The PDK used here is ASAP7 with modified .lib files: the timing, capacitance and power values were changed, while the .lef, .gds and wire RC files are unchanged. All results below are for the modified .lib, and differ from what the original PDK gives.

File: src/rtl/mips_pkg.sv
// Shared encodings for the EX-stage multiply/divide unit: op codes, FSM states
// and the divide-by-zero quotient constant.
package mips_pkg;

    typedef enum logic [2:0] {
        OP_MULT  = 3'd0,
        OP_MULTU = 3'd1,
        OP_DIV   = 3'd2,
        OP_DIVU  = 3'd3,
        OP_MTHI  = 3'd4,
        OP_MTLO  = 3'd5
    } md_op_e;

    typedef enum logic [1:0] {
        ST_IDLE = 2'd0,
        ST_CALC = 2'd1,
        ST_FIX  = 2'd2
    } md_state_e;

    localparam logic [31:0] DIV0_LO = 32'hFFFF_FFFF;

endpackage

File: src/rtl/muldiv_step.sv
// One radix-2 iteration on the shared {upper, lower} accumulator: shift-add
// multiply (shift right) or restoring divide (shift left, trial subtract).
module muldiv_step #(
    parameter int WIDTH = 32
) (
    input  logic               is_div_i,
    input  logic [2*WIDTH-1:0] acc_i,
    input  logic [WIDTH-1:0]   opb_i,
    output logic [2*WIDTH-1:0] acc_o
);

    logic [WIDTH:0] sum;
    logic [WIDTH:0] rem_sh;
    logic [WIDTH:0] diff;

    always_comb begin
        sum    = {1'b0, acc_i[2*WIDTH-1:WIDTH]} + (acc_i[0] ? {1'b0, opb_i} : '0);
        // Remainder after the left shift can need WIDTH+1 bits before the subtract.
        rem_sh = acc_i[2*WIDTH-1:WIDTH-1];
        diff   = rem_sh - {1'b0, opb_i};
        if (!is_div_i)
            acc_o = {sum, acc_i[WIDTH-1:1]};
        else if (!diff[WIDTH])
            acc_o = {diff[WIDTH-1:0], acc_i[WIDTH-2:0], 1'b1};
        else
            acc_o = {rem_sh[WIDTH-1:0], acc_i[WIDTH-2:0], 1'b0};
    end

endmodule

File: src/rtl/muldiv_unit.sv
// Iterative MULT/MULTU/DIV/DIVU unit holding HI/LO. Define MULDIV_FAST_MULT_EN
// to compute multiplies in a single edge with a full-width multiplier.
module muldiv_unit
    import mips_pkg::*;
#(
    parameter int WIDTH = 32,
    parameter int CNT_W = 6
) (
    input  logic             clk,
    input  logic             rst_n,
    input  logic             start,
    input  logic [2:0]       op,
    input  logic             flush,
    input  logic [WIDTH-1:0] rs_val,
    input  logic [WIDTH-1:0] rt_val,
    output logic [WIDTH-1:0] hi,
    output logic [WIDTH-1:0] lo,
    output logic             busy,
    output logic             done
);

    md_state_e          state_q, state_d;
    logic [CNT_W-1:0]   cnt_q, cnt_d;
    logic [2*WIDTH-1:0] acc_q, acc_d, acc_step;
    logic [WIDTH-1:0]   opb_q, opb_d;
    logic [WIDTH-1:0]   hi_q, hi_d, lo_q, lo_d;
    logic               is_div_q, is_div_d;
    logic               neg_q, neg_d;
    logic               rem_neg_q, rem_neg_d;
    logic               div0_q, div0_d;
    logic               busy_q, busy_d;
    logic               done_q, done_d;

    logic               signed_op, a_neg, b_neg;
    logic [WIDTH-1:0]   a_mag, b_mag, quo, rem;
    logic [2*WIDTH-1:0] prod;

    muldiv_step #(.WIDTH(WIDTH)) u_step (
        .is_div_i (is_div_q),
        .acc_i    (acc_q),
        .opb_i    (opb_q),
        .acc_o    (acc_step)
    );

    always_comb begin
        signed_op = !op[0];
        a_neg     = signed_op && rs_val[WIDTH-1];
        b_neg     = signed_op && rt_val[WIDTH-1];
        a_mag     = a_neg ? -rs_val : rs_val;
        b_mag     = b_neg ? -rt_val : rt_val;
        prod      = neg_q ? -acc_q : acc_q;
        quo       = acc_q[WIDTH-1:0];
        rem       = acc_q[2*WIDTH-1:WIDTH];
    end

    always_comb begin
        state_d   = state_q;
        cnt_d     = cnt_q;
        acc_d     = acc_q;
        opb_d     = opb_q;
        hi_d      = hi_q;
        lo_d      = lo_q;
        is_div_d  = is_div_q;
        neg_d     = neg_q;
        rem_neg_d = rem_neg_q;
        div0_d    = div0_q;
        busy_d    = busy_q;
        done_d    = 1'b0;
        case (state_q)
            ST_IDLE: begin
                if (start && !flush) begin
                    case (md_op_e'(op))
                        OP_MTHI: hi_d = rs_val;
                        OP_MTLO: lo_d = rs_val;
                        OP_MULT, OP_MULTU, OP_DIV, OP_DIVU: begin
                            is_div_d  = op[1];
                            neg_d     = a_neg ^ b_neg;
                            rem_neg_d = a_neg;
                            div0_d    = op[1] && (rt_val == '0);
                            opb_d     = b_mag;
                            // Dividend or multiplier starts in the low half for both algorithms.
                            acc_d     = {{WIDTH{1'b0}}, a_mag};
                            cnt_d     = CNT_W'(WIDTH);
                            busy_d    = 1'b1;
                            state_d   = ST_CALC;
`ifdef MULDIV_FAST_MULT_EN
                            if (!op[1]) begin
                                acc_d   = (2*WIDTH)'(a_mag) * (2*WIDTH)'(b_mag);
                                state_d = ST_FIX;
                            end
`endif
                        end
                        default: ;
                    endcase
                end
            end
            ST_CALC: begin
                if (flush) begin
                    busy_d  = 1'b0;
                    state_d = ST_IDLE;
                end else begin
                    acc_d = acc_step;
                    cnt_d = cnt_q - CNT_W'(1);
                    if (cnt_q == CNT_W'(1))
                        state_d = ST_FIX;
                end
            end
            ST_FIX: begin
                busy_d  = 1'b0;
                state_d = ST_IDLE;
                if (!flush) begin
                    done_d = 1'b1;
                    if (is_div_q) begin
                        // Remainder magnitude equals |dividend| on /0, so the sign fix restores rs_val.
                        lo_d = div0_q ? WIDTH'(DIV0_LO) : (neg_q ? -quo : quo);
                        hi_d = rem_neg_q ? -rem : rem;
                    end else begin
                        hi_d = prod[2*WIDTH-1:WIDTH];
                        lo_d = prod[WIDTH-1:0];
                    end
                end
            end
            default: begin
                busy_d  = 1'b0;
                state_d = ST_IDLE;
            end
        endcase
    end

    always_ff @(posedge clk or negedge rst_n) begin
        if (!rst_n) begin
            state_q   <= ST_IDLE;
            cnt_q     <= '0;
            acc_q     <= '0;
            opb_q     <= '0;
            hi_q      <= '0;
            lo_q      <= '0;
            is_div_q  <= 1'b0;
            neg_q     <= 1'b0;
            rem_neg_q <= 1'b0;
            div0_q    <= 1'b0;
            busy_q    <= 1'b0;
            done_q    <= 1'b0;
        end else begin
            state_q   <= state_d;
            cnt_q     <= cnt_d;
            acc_q     <= acc_d;
            opb_q     <= opb_d;
            hi_q      <= hi_d;
            lo_q      <= lo_d;
            is_div_q  <= is_div_d;
            neg_q     <= neg_d;
            rem_neg_q <= rem_neg_d;
            div0_q    <= div0_d;
            busy_q    <= busy_d;
            done_q    <= done_d;
        end
    end

    assign hi   = hi_q;
    assign lo   = lo_q;
    assign busy = busy_q;
    assign done = done_q;

endmodule

File: config.mk
export PLATFORM = asap7
export DESIGN_NAME = muldiv_unit
export DESIGN_NICKNAME = d
export VERILOG_FILES = /design/src/rtl/mips_pkg.sv /design/src/rtl/muldiv_step.sv /design/src/rtl/muldiv_unit.sv
export SDC_FILE = /design/constraint.sdc
export NUM_CORES = 1
export LEC_CHECK = 0
export BUFFER_PORTS_ARGS = -buffer_cell BUFx4_ASAP7_75t_R
export CAP_MARGIN = 5
export CORE_MARGIN = 1
export CORE_UTILIZATION = 56
export CORNER = WC
export DETAILED_ROUTE_END_ITERATION = 8
export PLACE_DENSITY_LB_ADDON = 0.12
export SYNTH_ARGS = -nofsm -noshare
export SYNTH_HDL_FRONTEND = slang
export SYNTH_SLANG_ARGS = --single-unit
export WC_NLDM_LIB_FILES = /design/modified/asap7sc7p5t_AO_RVT_SS_nldm_211120.lib /design/modified/asap7sc7p5t_INVBUF_RVT_SS_nldm_220122.lib /design/modified/asap7sc7p5t_OA_RVT_SS_nldm_211120.lib /design/modified/asap7sc7p5t_SIMPLE_RVT_SS_nldm_211120.lib /design/modified/asap7sc7p5t_SEQ_RVT_SS_nldm_220123.lib
File: constraint.sdc
# times in ps, capacitances in fF
create_clock -name clk -period 1356 [get_ports clk]
set_clock_uncertainty 15 [all_clocks]
set_input_delay 135.6 -clock clk [delete_from_list [all_inputs] [get_ports clk]]
set_output_delay 135.6 -clock clk [all_outputs]
set_load 5 [all_outputs]
File: asap7_excerpts/config.mk
# Some lines of asap7/config.mk
# A value set with ?= is a default, which the design's own settings replace.
export DONT_USE_CELLS          = *x1p*_ASAP7* *xp*_ASAP7*
export DONT_USE_CELLS          += SDF* ICG*
export IO_PLACER_H             ?= M4
export IO_PLACER_V             ?= M5
export PLACE_DENSITY ?= 0.60
export MIN_ROUTING_LAYER       ?= M2
export MIN_CLK_ROUTING_LAYER   ?= M4
export MAX_ROUTING_LAYER       ?= M7
File: asap7_excerpts/tech.lef
# Some lines of asap7/lef/asap7_tech_1x_201209.lef
LAYER M2
  TYPE ROUTING ;
  DIRECTION HORIZONTAL ;
  WIDTH 0.018 ;
  PITCH 0.045 0.036 ;
END M2
LAYER M3
  TYPE ROUTING ;
  DIRECTION VERTICAL ;
  PITCH 0.036 ;
  WIDTH 0.018 ;
END M3
LAYER M4
  TYPE ROUTING ;
  DIRECTION HORIZONTAL ;
  PITCH 0.048 ;
  WIDTH 0.024 ;
END M4
LAYER M5
  TYPE ROUTING ;
  DIRECTION VERTICAL ;
  PITCH 0.048 ;
  WIDTH 0.024 ;
END M5
LAYER M6
  TYPE ROUTING ;
  DIRECTION HORIZONTAL ;
  PITCH 0.064 ;
  WIDTH 0.032 ;
END M6
LAYER M7
  TYPE ROUTING ;
  DIRECTION VERTICAL ;
  PITCH 0.064 ;
  WIDTH 0.032 ;
  TYPE ROUTING ;
  DIRECTION VERTICAL ;
END M7
# Some lines of asap7/lef/asap7sc7p5t_28_R_1x_220121a.lef
SITE asap7sc7p5t
  CLASS CORE ;
  SIZE 0.054 BY 0.270 ;
END asap7sc7p5t
File: asap7_excerpts/setRC.tcl
# Some lines of asap7/setRC.tcl
# kohm/um and fF/um, for estimates until the routed wires are extracted.
set_layer_rc -layer M2 -resistance 4.62311E-02 -capacitance 1.84542E-01
set_layer_rc -layer M3 -resistance 3.63251E-02 -capacitance 1.53955E-01
set_layer_rc -layer M4 -resistance 2.03083E-02 -capacitance 1.89434E-01
set_layer_rc -layer M5 -resistance 1.93005E-02 -capacitance 1.71593E-01
set_layer_rc -layer M6 -resistance 1.18619E-02 -capacitance 1.76146E-01
set_layer_rc -layer M7 -resistance 1.25311E-02 -capacitance 1.47030E-01
set_wire_rc -signal -resistance 3.23151E-02 -capacitance 1.73323E-01
set_wire_rc -clock -resistance 5.13971E-02 -capacitance 1.44549E-01
File: asap7_excerpts/modified/cells.lib
/* modified .lib: these are not the original PDK's values */
/* An excerpt, not the whole library; the values are the modified ones that the flow read. Cells:
   for some kinds of gate, the type with the most total area after synthesis (run 1). Some cells of
   the worst setup path after layout (run 1) are included. Some of that path's arcs have their delay
   table, with only the index points near the path's slews and loads. Of an arc's conditions, only
   those that set its delay on the path are kept. The other tables are samples, cut to their first
   index points. All files have the units and conditions of the first. Everything else is left out.
   */
/* /design/modified/asap7sc7p5t_AO_RVT_SS_nldm_211120.lib (modified) */
library (asap7sc7p5t_AO_RVT_SS_nldm_211120) {
  delay_model : table_lookup;
  capacitive_load_unit (1,ff);
  leakage_power_unit : "1pW";
  time_unit : "1ps";
  voltage_unit : "1V";
  nom_voltage : 0.63;
  lu_table_template (delay_template_7x7_x1) {
    variable_1 : input_net_transition;
    variable_2 : total_output_net_capacitance;
  }
  power_lut_template (power_template_7x7_x1) {
    variable_1 : input_transition_time;
    variable_2 : total_output_net_capacitance;
  }
  cell (AO21x1_ASAP7_75t_R) {
    area : 0.08748;
    leakage_power () {
      value : 1148.81;
    }
    pin (Y) {
      direction : output;
      function : "(A1 * A2) + (B)";
      max_capacitance : 46.08;
      internal_power () {
        related_pin : "B";
        when : "(!A1 * !A2)";
        rise_power (power_template_7x7_x1) {
          index_1 ("5, 10, 20");
          index_2 ("0.72, 1.44, 2.88");
          values ( \
            "0.0866958, 0.0895398, 0.0917133", \
            "0.0841845, 0.0871386, 0.0895174", \
            "0.0795672, 0.082181, 0.0851406" \
          );
        }
      }
    }
    pin (A1) {
      direction : input;
      capacitance : 0.632842;
    }
    pin (A2) {
      direction : input;
      capacitance : 0.64975;
    }
    pin (B) {
      direction : input;
      capacitance : 0.650843;
    }
  }
  cell (AOI21x1_ASAP7_75t_R) {
    area : 0.11664;
    pin (Y) {
      direction : output;
      function : "(!A1 * !B) + (!A2 * !B)";
      max_capacitance : 23.04;
      timing () {
        related_pin : "A2";
        timing_sense : negative_unate;
        timing_type : combinational;
        cell_rise (delay_template_7x7_x1) {
          index_1 ("20, 40");
          index_2 ("0.36, 0.72, 1.44");
          values ( \
            "17.2452, 19.7632, 24.6161", \
            "20.9594, 23.9842, 29.6071" \
          );
        }
      }
    }
    pin (A1) {
      direction : input;
      capacitance : 1.26622;
    }
    pin (A2) {
      direction : input;
      capacitance : 1.08898;
    }
    pin (B) {
      direction : input;
      capacitance : 1.31161;
    }
  }
}
/* /design/modified/asap7sc7p5t_INVBUF_RVT_SS_nldm_220122.lib (modified) */
library (asap7sc7p5t_INVBUF_RVT_SS_nldm_211120) {
  lu_table_template (delay_template_7x7_x1) {
    variable_1 : input_net_transition;
    variable_2 : total_output_net_capacitance;
  }
  cell (BUFx2_ASAP7_75t_R) {
    area : 0.0729;
    leakage_power () {
      value : 1659.59;
    }
    pin (Y) {
      direction : output;
      function : "A";
      max_capacitance : 92.16;
      timing () {
        related_pin : "A";
        timing_sense : positive_unate;
        timing_type : combinational;
        cell_rise (delay_template_7x7_x1) {
          index_1 ("80, 160, 320");
          index_2 ("11.52, 23.04, 46.08");
          values ( \
            "139.112, 202.561, 329.523", \
            "164.152, 227.587, 354.31", \
            "198.56, 262.051, 389.393" \
          );
        }
      }
    }
    pin (A) {
      direction : input;
      capacitance : 0.7091;
    }
  }
  cell (INVx1_ASAP7_75t_R) {
    area : 0.04374;
    leakage_power () {
      value : 572.798;
    }
    pin (Y) {
      direction : output;
      function : "!A";
      max_capacitance : 46.08;
      timing () {
        related_pin : "A";
        timing_sense : negative_unate;
        timing_type : combinational;
        cell_fall (delay_template_7x7_x1) {
          index_1 ("160, 320");
          index_2 ("2.88, 5.76, 11.52");
          values ( \
            "100.354, 141.403, 200.058", \
            "137.43, 194.774, 277.811" \
          );
        }
      }
    }
    pin (A) {
      direction : input;
      capacitance : 0.549828;
    }
  }
}
/* /design/modified/asap7sc7p5t_OA_RVT_SS_nldm_211120.lib (modified) */
library (asap7sc7p5t_OA_RVT_SS_nldm_211120) {
  lu_table_template (delay_template_7x7_x1) {
    variable_1 : input_net_transition;
    variable_2 : total_output_net_capacitance;
  }
  cell (OA211x2_ASAP7_75t_R) {
    area : 0.11664;
    pin (Y) {
      direction : output;
      function : "(A1 * B * C) + (A2 * B * C)";
      max_capacitance : 92.16;
      timing () {
        related_pin : "A2";
        timing_sense : positive_unate;
        timing_type : combinational;
        cell_fall (delay_template_7x7_x1) {
          index_1 ("160, 320");
          index_2 ("1.44, 2.88");
          values ( \
            "94.8662, 101.888", \
            "121.415, 129.133" \
          );
        }
      }
    }
    pin (A1) {
      direction : input;
      capacitance : 0.50682;
    }
    pin (A2) {
      direction : input;
      capacitance : 0.539171;
    }
    pin (B) {
      direction : input;
      capacitance : 0.408735;
    }
    pin (C) {
      direction : input;
      capacitance : 0.420175;
    }
  }
  cell (OA21x2_ASAP7_75t_R) {
    area : 0.10206;
    leakage_power () {
      value : 2845.08;
    }
    pin (Y) {
      direction : output;
      function : "(A1 * B) + (A2 * B)";
      max_capacitance : 92.16;
    }
    pin (A1) {
      direction : input;
      capacitance : 0.574566;
    }
    pin (A2) {
      direction : input;
      capacitance : 0.608075;
    }
    pin (B) {
      direction : input;
      capacitance : 0.595401;
    }
  }
}
/* /design/modified/asap7sc7p5t_SIMPLE_RVT_SS_nldm_211120.lib (modified) */
library (asap7sc7p5t_SIMPLE_RVT_SS_nldm_211120) {
  lu_table_template (delay_template_7x7_x1) {
    variable_1 : input_net_transition;
    variable_2 : total_output_net_capacitance;
  }
  power_lut_template (power_template_7x7_x1) {
    variable_1 : input_transition_time;
    variable_2 : total_output_net_capacitance;
  }
  cell (AND2x2_ASAP7_75t_R) {
    area : 0.08748;
    leakage_power () {
      value : 1964.86;
    }
    pin (Y) {
      direction : output;
      function : "(A * B)";
      max_capacitance : 92.16;
    }
    pin (A) {
      direction : input;
      capacitance : 0.447496;
    }
    pin (B) {
      direction : input;
      capacitance : 0.490388;
    }
  }
  cell (AND3x1_ASAP7_75t_R) {
    area : 0.08748;
    pin (Y) {
      direction : output;
      function : "(A * B * C)";
      max_capacitance : 46.08;
      timing () {
        related_pin : "A";
        timing_sense : positive_unate;
        timing_type : combinational;
        cell_fall (delay_template_7x7_x1) {
          index_1 ("40, 80");
          index_2 ("1.44, 2.88");
          values ( \
            "44.2024, 53.2307", \
            "53.7758, 63.1858" \
          );
        }
      }
    }
    pin (A) {
      direction : input;
      capacitance : 0.548668;
    }
    pin (B) {
      direction : input;
      capacitance : 0.511133;
    }
    pin (C) {
      direction : input;
      capacitance : 0.510343;
    }
  }
  cell (MAJx2_ASAP7_75t_R) {
    area : 0.13122;
    leakage_power () {
      value : 3094.25;
    }
    pin (Y) {
      direction : output;
      function : "(A * B) + (A * C) + (B * C)";
      max_capacitance : 92.16;
      timing () {
        related_pin : "A";
        timing_sense : positive_unate;
        timing_type : combinational;
        cell_rise (delay_template_7x7_x1) {
          index_1 ("5, 10, 20");
          index_2 ("1.44, 2.88, 5.76");
          values ( \
            "45.6624, 54.1433, 68.8297", \
            "47.859, 56.3162, 71.0205", \
            "52.4628, 60.9015, 75.5778" \
          );
        }
      }
    }
    pin (A) {
      direction : input;
      capacitance : 0.583674;
    }
    pin (B) {
      direction : input;
      capacitance : 1.09854;
    }
    pin (C) {
      direction : input;
      capacitance : 0.926752;
    }
  }
  cell (NAND2x1_ASAP7_75t_R) {
    area : 0.08748;
    leakage_power () {
      value : 662.935;
    }
    pin (Y) {
      direction : output;
      function : "(!A) + (!B)";
      max_capacitance : 46.08;
    }
    pin (A) {
      direction : input;
      capacitance : 0.869405;
    }
    pin (B) {
      direction : input;
      capacitance : 0.868977;
    }
  }
  cell (NAND3x1_ASAP7_75t_R) {
    area : 0.16038;
    pin (Y) {
      direction : output;
      function : "(!A) + (!B) + (!C)";
      max_capacitance : 46.08;
      timing () {
        related_pin : "A";
        timing_sense : negative_unate;
        timing_type : combinational;
        cell_rise (delay_template_7x7_x1) {
          index_1 ("10, 20, 40");
          index_2 ("2.88, 5.76");
          values ( \
            "46.0429, 74.0139", \
            "50.9921, 79.2948", \
            "61.6429, 90.4" \
          );
        }
      }
    }
    pin (A) {
      direction : input;
      capacitance : 1.13298;
    }
    pin (B) {
      direction : input;
      capacitance : 1.10084;
    }
    pin (C) {
      direction : input;
      capacitance : 1.05212;
    }
  }
  cell (NOR2x1_ASAP7_75t_R) {
    area : 0.08748;
    leakage_power () {
      value : 1176.7;
    }
    pin (Y) {
      direction : output;
      function : "(!A * !B)";
      max_capacitance : 46.08;
      timing () {
        related_pin : "A";
        timing_sense : negative_unate;
        timing_type : combinational;
        cell_rise (delay_template_7x7_x1) {
          index_1 ("5, 10, 20");
          index_2 ("0.72, 1.44");
          values ( \
            "14.363, 19.1526", \
            "16.0441, 20.8692", \
            "18.9543, 23.8155" \
          );
        }
      }
    }
    pin (A) {
      direction : input;
      capacitance : 1.25987;
    }
    pin (B) {
      direction : input;
      capacitance : 1.28058;
    }
  }
  cell (OR2x2_ASAP7_75t_R) {
    area : 0.08748;
    leakage_power () {
      value : 1143.66;
    }
    pin (Y) {
      direction : output;
      function : "(A) + (B)";
      max_capacitance : 92.16;
    }
    pin (A) {
      direction : input;
      capacitance : 0.501416;
    }
    pin (B) {
      direction : input;
      capacitance : 0.51603;
    }
  }
  cell (OR5x1_ASAP7_75t_R) {
    area : 0.11664;
    pin (Y) {
      direction : output;
      function : "(A) + (B) + (C) + (D) + (E)";
      max_capacitance : 46.08;
      timing () {
        related_pin : "D";
        timing_sense : positive_unate;
        timing_type : combinational;
        cell_fall (delay_template_7x7_x1) {
          index_1 ("20, 40");
          index_2 ("0.72, 1.44");
          values ( \
            "79.8835, 87.6773", \
            "83.5044, 91.2919" \
          );
        }
      }
    }
    pin (A) {
      direction : input;
      capacitance : 0.512041;
    }
    pin (B) {
      direction : input;
      capacitance : 0.460823;
    }
    pin (C) {
      direction : input;
      capacitance : 0.459186;
    }
    pin (D) {
      direction : input;
      capacitance : 0.460542;
    }
    pin (E) {
      direction : input;
      capacitance : 0.49997;
    }
  }
  cell (TIEHIx1_ASAP7_75t_R) {
    area : 0.04374;
    leakage_power () {
      value : 0.722253;
    }
    pin (H) {
      direction : output;
      function : "1";
    }
  }
  cell (XNOR2x2_ASAP7_75t_R) {
    area : 0.16038;
    leakage_power () {
      value : 3345.56;
    }
    pin (Y) {
      direction : output;
      function : "(A * B) + (!A * !B)";
      max_capacitance : 92.16;
      timing () {
        related_pin : "B";
        timing_sense : negative_unate;
        timing_type : combinational;
        when : "!A";
        cell_fall (delay_template_7x7_x1) {
          index_1 ("20, 40");
          index_2 ("1.44, 2.88");
          values ( \
            "88.9629, 97.8637", \
            "97.571, 106.486" \
          );
        }
      }
      internal_power () {
        related_pin : "B";
        when : "!A";
        rise_power (power_template_7x7_x1) {
          index_1 ("5, 10, 20");
          index_2 ("1.44, 2.88");
          values ( \
            "0.360565, 0.365709", \
            "0.357266, 0.362301", \
            "0.354011, 0.359076" \
          );
        }
      }
    }
    pin (A) {
      direction : input;
      capacitance : 1.19991;
    }
    pin (B) {
      direction : input;
      capacitance : 1.14219;
    }
  }
}
/* /design/modified/asap7sc7p5t_SEQ_RVT_SS_nldm_220123.lib (modified) */
library (asap7sc7p5t_SEQ_RVT_SS_nldm_220123) {
  lu_table_template (delay_template_7x7) {
    variable_1 : input_net_transition;
    variable_2 : total_output_net_capacitance;
  }
  power_lut_template (passive_power_template_7x1) {
    variable_1 : input_transition_time;
  }
  cell (DFFASRHQNx1_ASAP7_75t_R) {
    area : 0.37908;
    leakage_power () {
      value : 4885.36;
    }
    pin (QN) {
      direction : output;
      function : "IQN";
      max_capacitance : 46.08;
      timing () {
        related_pin : "CLK";
        timing_sense : non_unate;
        timing_type : rising_edge;
        cell_rise (delay_template_7x7) {
          index_1 ("40, 80, 160");
          index_2 ("5.76, 11.52");
          values ( \
            "237.323, 307.26", \
            "256.946, 326.866", \
            "284.659, 354.578" \
          );
        }
      }
    }
    pin (CLK) {
      direction : input;
      capacitance : 0.403603;
      internal_power () {
        when : "(!D * !RESETN * !SETN * !QN)";
        rise_power (passive_power_template_7x1) {
          index_1 ("5, 10");
          values ( \
            "0.252599, 0.250728" \
          );
        }
      }
    }
    pin (D) {
      direction : input;
      capacitance : 0.490864;
    }
    pin (RESETN) {
      direction : input;
      capacitance : 0.654743;
    }
    pin (SETN) {
      direction : input;
      capacitance : 0.954561;
    }
    ff (IQN,IQNN) {
      clear : "!SETN";
      clocked_on : "CLK";
      next_state : "!D";
      preset : "!RESETN";
    }
  }
}
# results with the modified .lib
---- After elaboration in Yosys (flattened, before gate mapping) ----
Index checks and enable logic that the tools add are counted.
word-level totals
  word-level logic and storage cells ...... 93
  output and inout bits ................... 66
  register bits ........................... 174
  bits of input ports ..................... 71
operators by class
  $add $sub $neg .......................... 8
  bitwise operators ....................... 1
  reduce and logical (&&, ||, !) cells .... 18
  equal/unequal tests ..................... 16
  muxes and demuxes ....................... 38
operators with widths
  operator                                                                  number
  32-bit 2-to-1 mux                                                         14
  64-bit 2-to-1 mux                                                         6
  32-bit negator                                                            4
  32-bit one-hot mux with 2 select lines                                    2
  64-bit one-hot mux with 2 select lines                                    1
  64-bit negator                                                            1
  32-bit by 33-bit adder with 33-bit output                                 1
  33-bit by 32-bit subtractor with 33-bit output                            1
  32-bit logical NOT                                                        1
  6-bit 2-to-1 mux                                                          3
  6-bit one-hot mux with 2 select lines                                     1
  4-bit AND reduction                                                       3
  3-bit AND reduction                                                       3
  2-bit 2-to-1 mux                                                          4
  2-bit inequality test (second input constant)                             4
  3-bit by 2-bit == test with 1-bit output (second input constant)          2
  3-bit == test (second input constant)                                     2
  6-bit by 1-bit == test with 1-bit output (second input constant)          1
  2-bit by 1-bit inequality test with 1-bit output (second input constant)  3
  6-bit by 1-bit subtractor with 6-bit output (second input constant)       1
  1-bit 2-to-1 mux                                                          5
  1-bit logical AND                                                         4
  2-bit one-hot mux with 2 select lines                                     1
  2-bit nonzero test                                                        2
  10 further kinds                                                          11

---- Logic depth before layout (Yosys ltp) ----
Gate-level depths: netlist (run 1).
  depth after elaboration ................. 6
  mapped depth ............................ 15
  mapped depth without buffers ............ 13

---- Modules after synthesis ----
Synthesis (run 1) repeated with hierarchy kept, for this count alone.
second synthesis, totals
  cells, all modules ...................... 2468
  area, all modules ....................... 296.382 sq um
by module, submodules not included
  module       seq. area each (sq um)  instances  cells an instance  area an instance (sq um)
  muldiv_unit  65.960                  1          1427               184.539
  muldiv_step  0.000                   1          1041               111.843

---- Worst setup path before layout (run 1) ----
OpenSTA, ideal clock, no wires.
  path type ............................... reg2reg
  from .................................... register acc_q[0]
  to ...................................... register acc_q[61]
  arrival time ............................ 1275.9 ps
  stages on the path, launching flop included .. 16
  data required time ...................... 1274.1 ps
  clock period less this slack ............ 1357.8 ps
  path slack .............................. -1.8 ps
  library setup time ...................... 66.9 ps
  buffers on the path ..................... 3
  path through ............................ DFFASRHQNx1 > BUFx2 > BUFx2 > BUFx2 > OR3x1 > FAx1 > OA21x2 > AO32x1 > OA211x2 > OAI21x1 > NAND2x1 > AO211x2 > AO21x1 > XNOR2x2 > NAND2x1 > AO32x1
on the way
  longest elaborated chain between the ends .. 5
ends and longest elaborated chain
  what                                       RTL line            text
  from (decl)                                muldiv_unit.sv:24   logic [2*WIDTH-1:0] acc_q, acc_d, acc_step;
  from (signal assigned)                     muldiv_unit.sv:134  acc_q <= '0;
  from (signal assigned)                     muldiv_unit.sv:147  acc_q <= acc_d;
  32-bit 2-to-1 mux                          muldiv_step.sv:17   sum = {1'b0, acc_i[2*WIDTH-1:WIDTH]} + (acc_i[0] ? {1'b0, opb_i} : '0);
  32-bit by 33-bit adder with 33-bit output  muldiv_step.sv:17
  64-bit 2-to-1 mux                          muldiv_step.sv:21   if (!is_div_i)
  64-bit 2-to-1 mux                          muldiv_unit.sv:98   if (flush) begin
  64-bit one-hot mux with 2 select lines     muldiv_unit.sv:69   case (state_q)
Every way passes these cells. The select of a mux whose other input is x is not followed.
A chain may end at the register's enable or synchronous reset.

---- Worst setup path in the final report (run 1) ----
  from .................................... register acc_q[36]
  to ...................................... register acc_q[48]
on the way
  longest elaborated chain between the ends .. 5
  elaborated cells between the ends (all ways) .. 6
  those cells by class .................... add/sub: 2; mux: 4
ends and longest elaborated chain
  what                                            RTL line           text
  33-bit by 32-bit subtractor with 33-bit output  muldiv_step.sv:20  diff = rem_sh - {1'b0, opb_i};
  64-bit 2-to-1 mux                               muldiv_step.sv:23  else if (!diff[WIDTH])
  64-bit 2-to-1 mux (*)                           muldiv_step.sv:21
  64-bit 2-to-1 mux (*)                           muldiv_unit.sv:98
  64-bit one-hot mux with 2 select lines (*)      muldiv_unit.sv:69
Mark *: on every way between the ends. The rest lies on a longest branch, timed or not. The select of a mux whose other input is x is not followed.

---- The excerpt's cells in the synthesized netlist (run 1) ----
cells by type
  cell type                      number  area (sq um)
  DFFASRHQNx1                    174     65.960
  XNOR2x2                        209     33.519
  AO21x1                         272     23.795
  OA21x2                         185     18.881
  AND2x2                         155     13.559
  NAND2x1                        119     10.410
  BUFx2                          136     9.914
  NOR2x1                         101     8.835
  OA211x2                        71      8.281
  AND3x1                         80      6.998
  INVx1                          160     6.998
  OR2x2                          66      5.774
  MAJx2                          41      5.380
  AOI21x1                        32      3.732
  OR5x1                          7       0.816
  NAND3x1                        3       0.481
  TIEHIx1                        1       0.044
  types not in the excerpt (25)  351     46.029
  all cells                      2163    269.409

---- Worst setup path after layout (run 1), arc by arc ----
Loads are pin plus wire capacitance. Wire resistance can move a delay away from a plain table lookup.
start of the path
  path type ............................... reg2reg
  launch clock arrival .................... 255.2 ps
arc by arc
  cell type    arc      edge in and out  wire delay to the input (ps)  slew at the input (ps)  load capacitance (fF)  cell delay (ps)  arrival at the output (ps)
  DFFASRHQNx1  CLK->QN  rise->rise       0.0                           43.3                    7.33                   257.5            512.7
  INVx1        A->Y     rise->fall       1.0                           226.6                   5.03                   151.0            664.8
  OA211x2      A2->Y    fall->fall       0.8                           179.9                   1.68                   99.3             764.8
  OR3x1        B->Y     fall->fall       0.1                           33.9                    2.48                   66.6             831.6
  AND3x1       A->Y     fall->fall       0.2                           40.7                    1.67                   45.7             877.5
  OA21x2       A2->Y    fall->fall       0.2                           27.8                    2.89                   51.1             928.7
  OR5x1        D->Y     fall->fall       0.6                           27.3                    1.31                   87.5             1016.8
  NAND3x1      A->Y     fall->rise       0.1                           37.1                    4.27                   73.8             1090.8
  BUFx2        A->Y     rise->rise       0.3                           121.3                   12.14                  153.4            1244.5
  OA21x2       A1->Y    rise->rise       3.1                           167.9                   1.21                   71.2             1318.8
  XNOR2x2      B->Y     rise->fall       0.1                           24.0                    1.24                   89.5             1408.3
  AOI21x1      A2->Y    fall->rise       0.1                           31.0                    0.94                   23.7             1432.1
  AO21x1       B->Y     rise->rise       0.1                           55.5                    0.73                   35.5             1467.7
end of the path
  arrival time ............................ 1467.8 ps
  data required time ...................... 1544.0 ps
  path slack .............................. 76.2 ps

# results with the modified .lib
==> results of run 1 <==
## registers in the layout (all words and copies together) (netlist names)
name       count
cnt_q          6
state_q        2
acc_q         64
done           1
lo            32
opb_q         32
is_div_q       1
neg_q          1
busy           1
hi            32
rem_neg_q      1
div0_q         1
## per-stage QoR
stage	area, um2	total power [mW]	util (%)
after floorplan	277.0	0.8985	-
after global placement	293.1	1.024	62.05
after detailed placement	293.1	1.029	62.05
after CTS	309.8	1.208	65.59
after global routing	311.0	1.250	65.84
final	311.0	1.218	65.84
## routing by layer
layer / up-vias / GRT usage (%)
M1: 8136 / -
M2: 12570 / 38.58
M3: 1917 / 30.56
M4: 134 / 4.542
M5: 2 / 3.032
M6: 0 / 0
M7: - / 0
## cells by family (layout without fill, tap and decap cells)
kind of cell             count (synthesis)  count (layout)  synth area share [%]
AO/OA/AOI/OAI                          708             708                 28.50
XOR/XNOR                               272             272                 16.19
adder cells (fa/ha/maj)                 43              43                 2.149
buffers and inverters                  309             547                 6.667
flip-flops                             174             174                 24.48
other                                    1             174               0.01624
AND/OR/NAND/NOR                        656             656                 21.99
## final timing paths
kind	from	to	slack (ps)	depth (start not counted)
worst max-delay path	acc_q[36]$_DFFE_PN0P_	acc_q[48]$_DFFE_PN0P_	76	12
worst min register to register	hi[23]$_DFFE_PN0P_	hi[23]$_DFFE_PN0P_	135	1
min in group asynchronous	rst_n	lo[3]$_DFFE_PN0P_	48	5
worst max register to register	acc_q[36]$_DFFE_PN0P_	acc_q[48]$_DFFE_PN0P_	76	12
worst min-delay path	rs_val[16]	hi[16]$_DFFE_PN0P_	10	4
max in group asynchronous	rst_n	acc_q[49]$_DFFE_PN0P_	964	7
## layout make-up
| cell class | instances | share of cell area [%] |
|---|---|---|
| multi-input cells | 1679 | 59.63 |
| flip-flops and latches | 174 | 21.21 |
| repair buffers | 352 | 10.14 |
| tie cells | 174 | 2.447 |
| inverters | 163 | 2.325 |
| clock buffers | 23 | 2.194 |
| well taps | 160 | 1.500 |
| clock inverters | 9 | 0.5625 |
## tightest hold or removal path: cells and delay by family
| family | cells | cell delay, ps |
|---|---|---|
| buffers and inverters | 2 | 120 |
| AND/OR/NAND/NOR | 1 | 39 |
| AO/OA/AOI/OAI | 1 | 35 |
## synthesized netlist by cell type (3+ instances only)
master and count:
AO21x1 272, XNOR2x2 209, OA21x2 185, DFFASRHQNx1 174, INVx1 160, AND2x2 155, BUFx2 136, NAND2x1 119
NOR2x1 101, AND3x1 80, OA211x2 71, OR2x2 66, XOR2x2 63, OR3x1 56, MAJx2 41, AOI21x1 32
AND4x1 27, AO221x1 24, AO32x1 24, OR4x1 22, OA22x2 21, OAI21x1 19, AND5x1 17, AO22x1 13
AOI211x1 10, BUFx3 10, OA31x2 9, OR5x1 7, AO211x2 6, AO222x2 6, AOI22x1 6, OAI22x1 4
INVx2 3, NAND3x1 3, NOR3x1 3
## power by group
| group | internal (mW) | total, mW | switching, mW |
|---|---|---|---|
| logic | 0.415 | 0.793 | 0.376 |
| registers | 0.196 | 0.251 | 0.0544 |
| clock network | 0.112 | 0.174 | 0.0613 |
==> flow_summary_export.csv, run 1 <==
group,metric,value,unit
floorplan,die_w,23.93,um
yosys,synth_flop_cell,"DFFASRHQNx1",
finish,drive_above_1_share,47.59,%
hold_path,hp-class,"primary input to register",
cts,clock_latency,258,ps
sta,setup_viol,0,
global_route,overflow,0,
finish,multiInputGateArea,185.5,um2
sta,period_needed,1280,ps
floorplan,ios,137,
finish,fillers,2561,
routing,drt-m2-wl,2663,um
placed_design,dp_slack,113.9,ps
yosys,postSynthCellCount,2163,
finish,final_common_cell,"AO21x1",
sta,min_period_over_period,94.38,%
sta,finalSetupTns,0,ps
job,cap_viol_max_count,0,
cts,cts-root-buf,"BUFx8",
yosys,ys_seq_area_share,24.48,%
routing,dr.pass1.iters,4,
critical_path,worstPathCellList,"INVx1 > OA211x2 > OR3x1 > AND3x1 > OA21x2 > OR5x1 > NAND3x1 > BUFx2 > OA21x2 > XNOR2x2 > AOI21x1 > AO21x1",
routing,wl_m4,1128,um
routing,via_per_inst,8.326,
cts,htree_levels,4,
routing,wl_m3,3567,um
sta,setup_slack,76.22,ps
yosys,ys_warn_count,1,
yosys,synth_seq_cells,174,
pwr,p_leak,3321,nW
global_route,gr-usage-all-layers,15.64,%
sta,hold_ws,9.847,ps
sta,slew_headroom,7.678,%
placed_design,place.gp.congestion,0.6267,
critical_path,end_kind,"register",
critical_path,path_delay_family,"buffers and inverters",
yosys,yosys.area.top_type,"DFFASRHQNx1",
routing,wl_per_cell,2.751,um
cts,cts.sinks,174,
finish,diodes,0,
global_route,grt_max_degree,101,
sta,slew_violations,0,
sta,tightest_slew,295.4,ps
cts,cts_buffers,17,
pwr,ir_drop,3461,uV
global_route,grt_pass1_wl,11070,um
run_status,status,"complete, no violations",
finish,layout_common_cells,"AO21x1, XNOR2x2, BUFx2, OA21x2",
critical_path,crit_type,"register to register",
cts,cts_hold_buf,110,
routing,ant_nets,0,
critical_path,worst-path-buf-inv,2,
critical_path,critPathArrivalTime,1468,ps
routing,route.detailed.drc,0,
sta,hold_viol,0,
critical_path,critical-path-max-stage-delay,257,ps
yosys,ys_types,42,
finish,final_net_count,2634,
placed_design,post-place-cells,2586,
cts,post-cts-setup-buffers,0,
finish,regArea,65.96,um2
yosys,synth_area_leaders,"DFFASRHQNx1, XNOR2x2, AO21x1",
sta,timing.fmax,781.4,MHz
critical_path,cp_slowest_cell,"DFFASRHQNx1",
global_route,grt_pass1_vias,19610,
floorplan,dieArea,572.8,um2
routing,routed_wl,7520,um
finish,area_delta_synth_final,15.45,%
floorplan,chipHeight,23.93,um
pwr,p_per_area,3915,nW/um2
placed_design,io_buffer_count,136,
routing,drtIter0Drc,541,
yosys,avgSynthCellArea,0.1246,um2
floorplan,coreArea,472.4,um2
floorplan,fp-row-count,80,
critical_path,cp-start-kind,"register",
yosys,async_flop_share,100.0,%
floorplan,start_util,57.03,%
routing,highest_layer,"M6",
sta,rsz0062_at_grt,"no",
critical_path,cp_common_cell,"OA21x2",
routing,vias,22760,
yosys,yosysTopAreaCellShare,24.48,%
critical_path,cp_data_required_time,1544,ps
cts,cts_tree,"done",
placed_design,dp_hpwl,5541,um
finish,instances_no_fill,2734,
critical_path,path_max_fanout,13,
cts,path_clk_slew,43,ps
yosys,synth_area,269.4,um2
cts,cts_max_path_buffers,2,
Note: power is estimated with default switching activity, not from simulation.
==> inputs of run 2 (changes only) <==
--- a/config.mk
+++ b/config.mk
@@ -11,6 +11,7 @@
 export CORE_UTILIZATION = 56
 export CORNER = WC
 export DETAILED_ROUTE_END_ITERATION = 8
+export HOLD_SLACK_MARGIN = 15.0
 export PLACE_DENSITY_LB_ADDON = 0.12
 export SYNTH_ARGS = -nofsm -noshare
 export SYNTH_HDL_FRONTEND = slang
# results with the modified .lib
==> run 2 against run 1 <==
Effect of this change: setup slack improved by 5.5 ps; routed wire length up 0.56%; die area unchanged; sequential share of layout area shrank 0.16 points; total power rose by 0.15%; core utilization grew 0.51 points; first-iteration DRC count unchanged; global-route usage increased by 0.11 points; critical endpoint unchanged; largest power group unchanged; worst hold slack improved by 18 ps; sequential power is essentially flat; combinational power about the same.
==> flow_summary_export.csv, run 2 (synthesis results as in run 1) <==
group,metric,value,unit
critical_path,end_kind,"register",
finish,diodes,0,
cts,cts_max_path_buffers,2,
floorplan,chipHeight,23.93,um
pwr,internal_power,0.7240,mW
critical_path,worstReg2RegEnd,"acc_q[48]$_DFFE_PN0P_",
sta,period_needed,1274,ps
critical_path,cp-start-kind,"register",
pwr,clockPowerShare,14.2,%
critical_path,cp_slowest_cell,"DFFASRHQNx1",
pwr,p_comb_share,65.2,%
hold_path,hold_depth,5,
sta,hold_viol,0,
finish,final_net_count,2667,
global_route,gr-usage-all-layers,15.75,%
sta,rsz0062_at_grt,"no",
pwr,seq_power_share,20.5,%
cts,clock_latency,257,ps
routing,route.detailed.drc,0,
finish,utilization,66.35,%
finish,final_common_cell,"AO21x1",
cts,htree_levels,4,
floorplan,die_w,23.93,um
routing,wl_m3,3600,um
critical_path,critPathArrivalTime,1463,ps
hold_path,hp-class,"primary input to register",
cts,cts_tree,"done",
cts,cts_buffers,17,
routing,wl_m4,1140,um
finish,largest_register,"acc_q",
finish,area_delta_synth_final,16.34,%
floorplan,dieArea,572.8,um2
global_route,grt_pass1_wl,11160,um
critical_path,reg2regPathDepth,12,
placed_design,io_buffer_count,136,
routing,routed_wl,7562,um
sta,slew_headroom,5.803,%
floorplan,start_util,57.03,%
critical_path,cp_common_cell,"OA21x2",
critical_path,crit_type,"register to register",
routing,drtIter0Drc,541,
critical_path,worstPathCellList,"INVx1 > OA211x2 > OR3x1 > AND3x1 > OA21x2 > OR5x1 > NAND3x1 > BUFx2 > OA21x2 > XNOR2x2 > AOI21x1 > AO21x1",
finish,layout_common_cells,"AO21x1, BUFx2, XNOR2x2, OA21x2",
routing,ant_nets,0,
routing,wl_per_cell,2.733,um
critical_path,setup.worst_path.start,"acc_q[36]$_DFFE_PN0P_",
cts,cts.sinks,174,
hold_path,min_delay_worst_endpoint,"hi[3]$_DFFE_PN0P_",
routing,dr.pass1.iters,4,
pwr,ir_drop,3459,uV
critical_path,r2r-start,"acc_q[36]$_DFFE_PN0P_",
cts,path_clk_slew,44,ps
critical_path,path_max_fanout,13,
cts,cts-root-buf,"BUFx8",
sta,finalSetupTns,0,ps
sta,slew_violations,0,
critical_path,ff2ff_setup_slack,82,ps
global_route,grt_max_degree,101,
floorplan,ios,137,
sta,timing.fmax,784.8,MHz
pwr,switching_share,40.36,%
floorplan,fp-row-count,80,
global_route,overflow,0,
job,cap_viol_max_count,0,
pwr,p_leak,3351,nW
pwr,p_per_area,3891,nW/um2
routing,vias,23030,
sta,tightest_slew,301.4,ps
critical_path,cp_data_required_time,1544,ps
placed_design,dp_hpwl,5541,um
routing,drt-m2-wl,2655,um
run_status,status,"complete, no violations",
cts,post-cts-setup-buffers,0,
sta,setup_viol,0,
placed_design,place.gp.congestion,0.6267,
floorplan,coreArea,472.4,um2
hold_path,hold_path.startpoint,"rs_val[3]",
finish,largest_reg_flops,64,
routing,via_per_inst,8.323,
finish,drive_above_1_share,48.25,%
pwr,switchingPower,0.4922,mW
global_route,grt_pass1_vias,19820,
sta,min_period_over_period,93.97,%
critical_path,critical-path-max-stage-delay,257,ps
run 2: changes by cell type in the layout (fill, tap and decap cells not counted):
cell,before,now
BUFx2,199,232
run 2: worst max path at each step:
stage / end / slack [ps] / depth (start not counted)
6_report: acc_q[48]$_DFFE_PN0P_ / 82 / 12
5_1_grt: acc_q[48]$_DFFE_PN0P_ / 58 / 12
4_1_cts: acc_q[48]$_DFFE_PN0P_ / 99 / 12
3_5_place_dp: acc_q[48]$_DFFE_PN0P_ / 114 / 12
3_3_place_gp: acc_q[44]$_DFFE_PN0P_ / 148 / 12
2_1_floorplan: acc_q[61]$_DFFE_PN0P_ / 24 / 15
run 2: per-layer routing:
metal / track usage [%] / vias to the layer above / share of wire (%)
M7: 0 / - / 0
M6: 0 / 0 / 0
M5: 3.053 / 0 / 2.2
M4: 4.433 / 162 / 15
M3: 30.92 / 2041 / 48
M2: 38.83 / 12620 / 35
M1: - / 8202 / -
run 2: stage by stage:
stage / cell area (um2) / worst slack [ps] / std cells / hold slack, ps / power, mW
after floorplan: 277.0 / 23.64 / 2336 / 69.75 / 0.8985
after global placement: 293.1 / 147.7 / 2586 / 130.5 / 1.024
after detailed placement: 293.1 / 113.9 / 2586 / 131.5 / 1.029
after CTS: 312.4 / 98.90 / 2763 / 16.37 / 1.210
after global routing: 313.4 / 58.44 / 2767 / 16.38 / 1.252
final: 313.4 / 81.72 / 2767 / 27.55 / 1.220
run 2: power groups by stage:
stage	sequential, mW	clock [mW]	combinational (mW)
2_1_floorplan	0.240	0	0.658
3_5_place_dp	0.254	0	0.775
3_3_place_gp	0.253	0	0.771
6_report	0.251	0.174	0.795
4_1_cts	0.250	0.175	0.785
5_1_grt	0.253	0.179	0.819
run 2: critical path, delay by kind of cell, from the launching register on:
family                    cells  cell delay [ps]
xor gates and xnor gates      1               89
AOI/OAI and AO/OA             5              280
and+or+nand+nor               4              272
DFF                           1              257
buffers and inverters         2              304
run 2: cell type report:
type,instances,area [um2]
clock buffer,23,6.823
clock inverter,9,1.750
fill,2550,159.0
inverter,163,7.232
multi-input combinational,1679,185.5
sequential,174,65.96
tap,160,4.666
tie,174,7.611
timing repair buffer,385,33.93
run 2: what timing repair did:
| action | CTS | global route |
|---|---|---|
| endpoints found under the hold margin | 220 | 26 |
| hold buffers | 145 | 2 |
| setup endpoints to repair | 0 | 0 |
==> inputs of run 3 (changes only) <==
--- a/config.mk
+++ b/config.mk
@@ -5,11 +5,12 @@
 export SDC_FILE = /design/constraint.sdc
 export NUM_CORES = 1
 export LEC_CHECK = 0
-export BUFFER_PORTS_ARGS = -buffer_cell BUFx4_ASAP7_75t_R
+export BUFFER_PORTS_ARGS = -buffer_cell BUFx2_ASAP7_75t_R
 export CAP_MARGIN = 5
 export CORE_MARGIN = 1
 export CORE_UTILIZATION = 56
 export CORNER = WC
+export CTS_CLUSTER_SIZE = 8
 export DETAILED_ROUTE_END_ITERATION = 8
 export HOLD_SLACK_MARGIN = 15.0
 export PLACE_DENSITY_LB_ADDON = 0.12
# results with the modified .lib
==> run 3 against run 2 <==
Effect of this change: routed wire length rose by 0.15%; core utilization fell by 1.0 points; fmax down 1.1%; total power is 1.5% lower; critical path depth is the same; clock power hardly changed; via count is essentially flat; non-clock buffer count increased by 8; cell count rose by 0.29%; combinational power shrank 2%; sequential power about the same; first-iteration DRC count is 15% higher.
==> flow_summary_export.csv, run 3 (synthesis results as in run 1) <==
group,metric,value,unit
run_status,status,"complete, no violations",
routing,drtIter0Drc,620,
hold_path,hold_depth,4,
sta,slew_violations,0,
finish,area_delta_synth_final,14.50,%
placed_design,place.gp.congestion,0.6265,
pwr,internal_power,0.7078,mW
cts,cts_tree,"done",
pwr,switchingPower,0.4905,mW
hold_path,hold_path.startpoint,"rt_val[14]",
pwr,p_per_area,3895,nW/um2
critical_path,cp_data_required_time,1581,ps
routing,vias,23010,
cts,post-cts-setup-buffers,0,
sta,finalSetupTns,0,ps
routing,via_per_inst,8.293,
job,cap_viol_max_count,0,
sta,hold_ws,27.72,ps
sta,timing.fmax,776.5,MHz
placed_design,io_buffer_count,136,
pwr,switching_share,40.82,%
routing,routed_wl,7573,um
critical_path,reg2regPathDepth,12,
critical_path,path_max_fanout,16,
finish,diodes,0,
sta,min_period_over_period,94.97,%
critical_path,end_kind,"register",
critical_path,ff2ff_setup_slack,68,ps
finish,final_net_count,2675,
floorplan,start_util,57.03,%
floorplan,dieArea,572.8,um2
placed_design,dp_hpwl,5590,um
routing,ant_nets,0,
floorplan,ios,137,
global_route,grt_max_degree,65,
cts,cts_hold_buf,150,
sta,setup_viol,0,
critical_path,worstReg2RegEnd,"acc_q[35]$_DFFE_PN0P_",
hold_path,min_delay_worst_endpoint,"opb_q[14]$_DFFE_PN0P_",
finish,regArea,65.96,um2
sta,period_needed,1288,ps
finish,largest_register,"acc_q",
floorplan,die_w,23.93,um
finish,drive_above_1_share,48.41,%
finish,fillers,2649,
cts,path_clk_slew,44,ps
sta,tightest_slew,288.9,ps
finish,instances_no_fill,2775,
routing,wl_per_cell,2.729,um
routing,dr.pass1.iters,4,
global_route,grt_pass1_vias,20120,
floorplan,coreArea,472.4,um2
finish,layout_common_cells,"BUFx2, AO21x1, XNOR2x2, OA21x2",
sta,hold_viol,0,
critical_path,r2r-start,"acc_q[41]$_DFFE_PN0P_",
pwr,ir_drop,2836,uV
cts,cts_buffers,17,
global_route,overflow,0,
critical_path,cp-start-kind,"register",
cts,cts_max_path_buffers,2,
pwr,p_leak,3244,nW
pwr,p_comb_share,64.8,%
critical_path,critPathArrivalTime,1513,ps
global_route,gr-usage-all-layers,15.77,%
routing,route.detailed.drc,0,
finish,multiInputGateArea,185.5,um2
finish,final_common_cell,"BUFx2",
global_route,grt_pass1_wl,11230,um
sta,rsz0062_at_grt,"no",
cts,cts-root-buf,"BUFx8",
hold_path,hp-class,"primary input to register",
critical_path,crit_type,"register to register",
sta,slew_headroom,9.734,%
cts,clock_latency,259,ps
floorplan,chipHeight,23.93,um
finish,largest_reg_flops,64,
pwr,clockPowerShare,14.2,%
placed_design,post-place-cells,2590,
floorplan,fp-row-count,80,
cts,cts.sinks,174,
pwr,seq_power_share,21.0,%
cts,htree_levels,4,
[run 3: changes by cell type in the layout (fill, tap and decap cells not counted)]
cell | before | now
BUFx10 | 5 | 2
BUFx12 | 1 | 0
BUFx12f | 5 | 3
BUFx2 | 232 | 376
BUFx24 | 2 | 0
BUFx3 | 4 | 6
BUFx4 | 135 | 0
BUFx5 | 2 | 5
BUFx6f | 5 | 3
BUFx8 | 1 | 6
CKINVDCx5p33 | 3 | 1
INVx5 | 3 | 4
[run 3: how the worst max path moves through the flow]
stage	startpoint	to	slack [ps]
2_1_floorplan	acc_q[0]$_DFFE_PN0P_	acc_q[61]$_DFFE_PN0P_	24
3_3_place_gp	acc_q[41]$_DFFE_PN0P_	acc_q[35]$_DFFE_PN0P_	127
3_5_place_dp	acc_q[41]$_DFFE_PN0P_	acc_q[35]$_DFFE_PN0P_	104
4_1_cts	acc_q[41]$_DFFE_PN0P_	acc_q[35]$_DFFE_PN0P_	89
5_1_grt	acc_q[41]$_DFFE_PN0P_	acc_q[35]$_DFFE_PN0P_	48
6_report	acc_q[41]$_DFFE_PN0P_	acc_q[35]$_DFFE_PN0P_	68
[run 3: layer usage]
metal  GRT usage, %  up-vias  routed length (um)
M1                -     8218                   -
M3            31.15     1953                3592
M6                0        0                   1
M4            4.289      165                1129
M5            2.827        6                 152
M7                0        -                   0
M2            38.97    12670                2696
[run 3: cell type report]
cell class	instances	share of cell area, %
clock buffers	24	2.212
clock inverters	8	0.3923
inverters	163	2.344
multi-input cells	1679	60.12
flip-flops and latches	174	21.38
well taps	160	1.513
tie cells	174	2.467
repair buffers	393	9.567
[run 3: through the flow]
stage	worst slack (ps)	utilization [%]	area, um2	power [mW]
2_1_floorplan	23.64	-	277.0	0.8985
3_3_place_gp	127.2	61.22	289.2	1.009
3_5_place_dp	103.7	61.22	289.2	1.015
4_1_cts	88.73	65.25	308.3	1.193
5_1_grt	47.52	65.30	308.5	1.234
6_report	68.20	65.30	308.5	1.202
[run 3: critical path, cell delays in order, from the launching register on]
cell and delay [ps]:
DFFASRHQNx1 265, INVx1 154, AND2x2 96, MAJx2 76, AND3x1 39, AO32x1 59, OR5x1 91, NAND3x1 46
BUFx2 144, NOR2x1 115, AND2x2 74, OR3x1 50, AO32x1 47
[run 3: power groups by stage]
stage                     combinational (mW)  sequential (mW)  clock [mW]
after global placement                 0.755            0.254           0
after global routing                   0.802            0.255       0.177
final                                  0.778            0.252       0.171
after floorplan                        0.658            0.240           0
after CTS                              0.770            0.251       0.172
after detailed placement               0.760            0.255           0
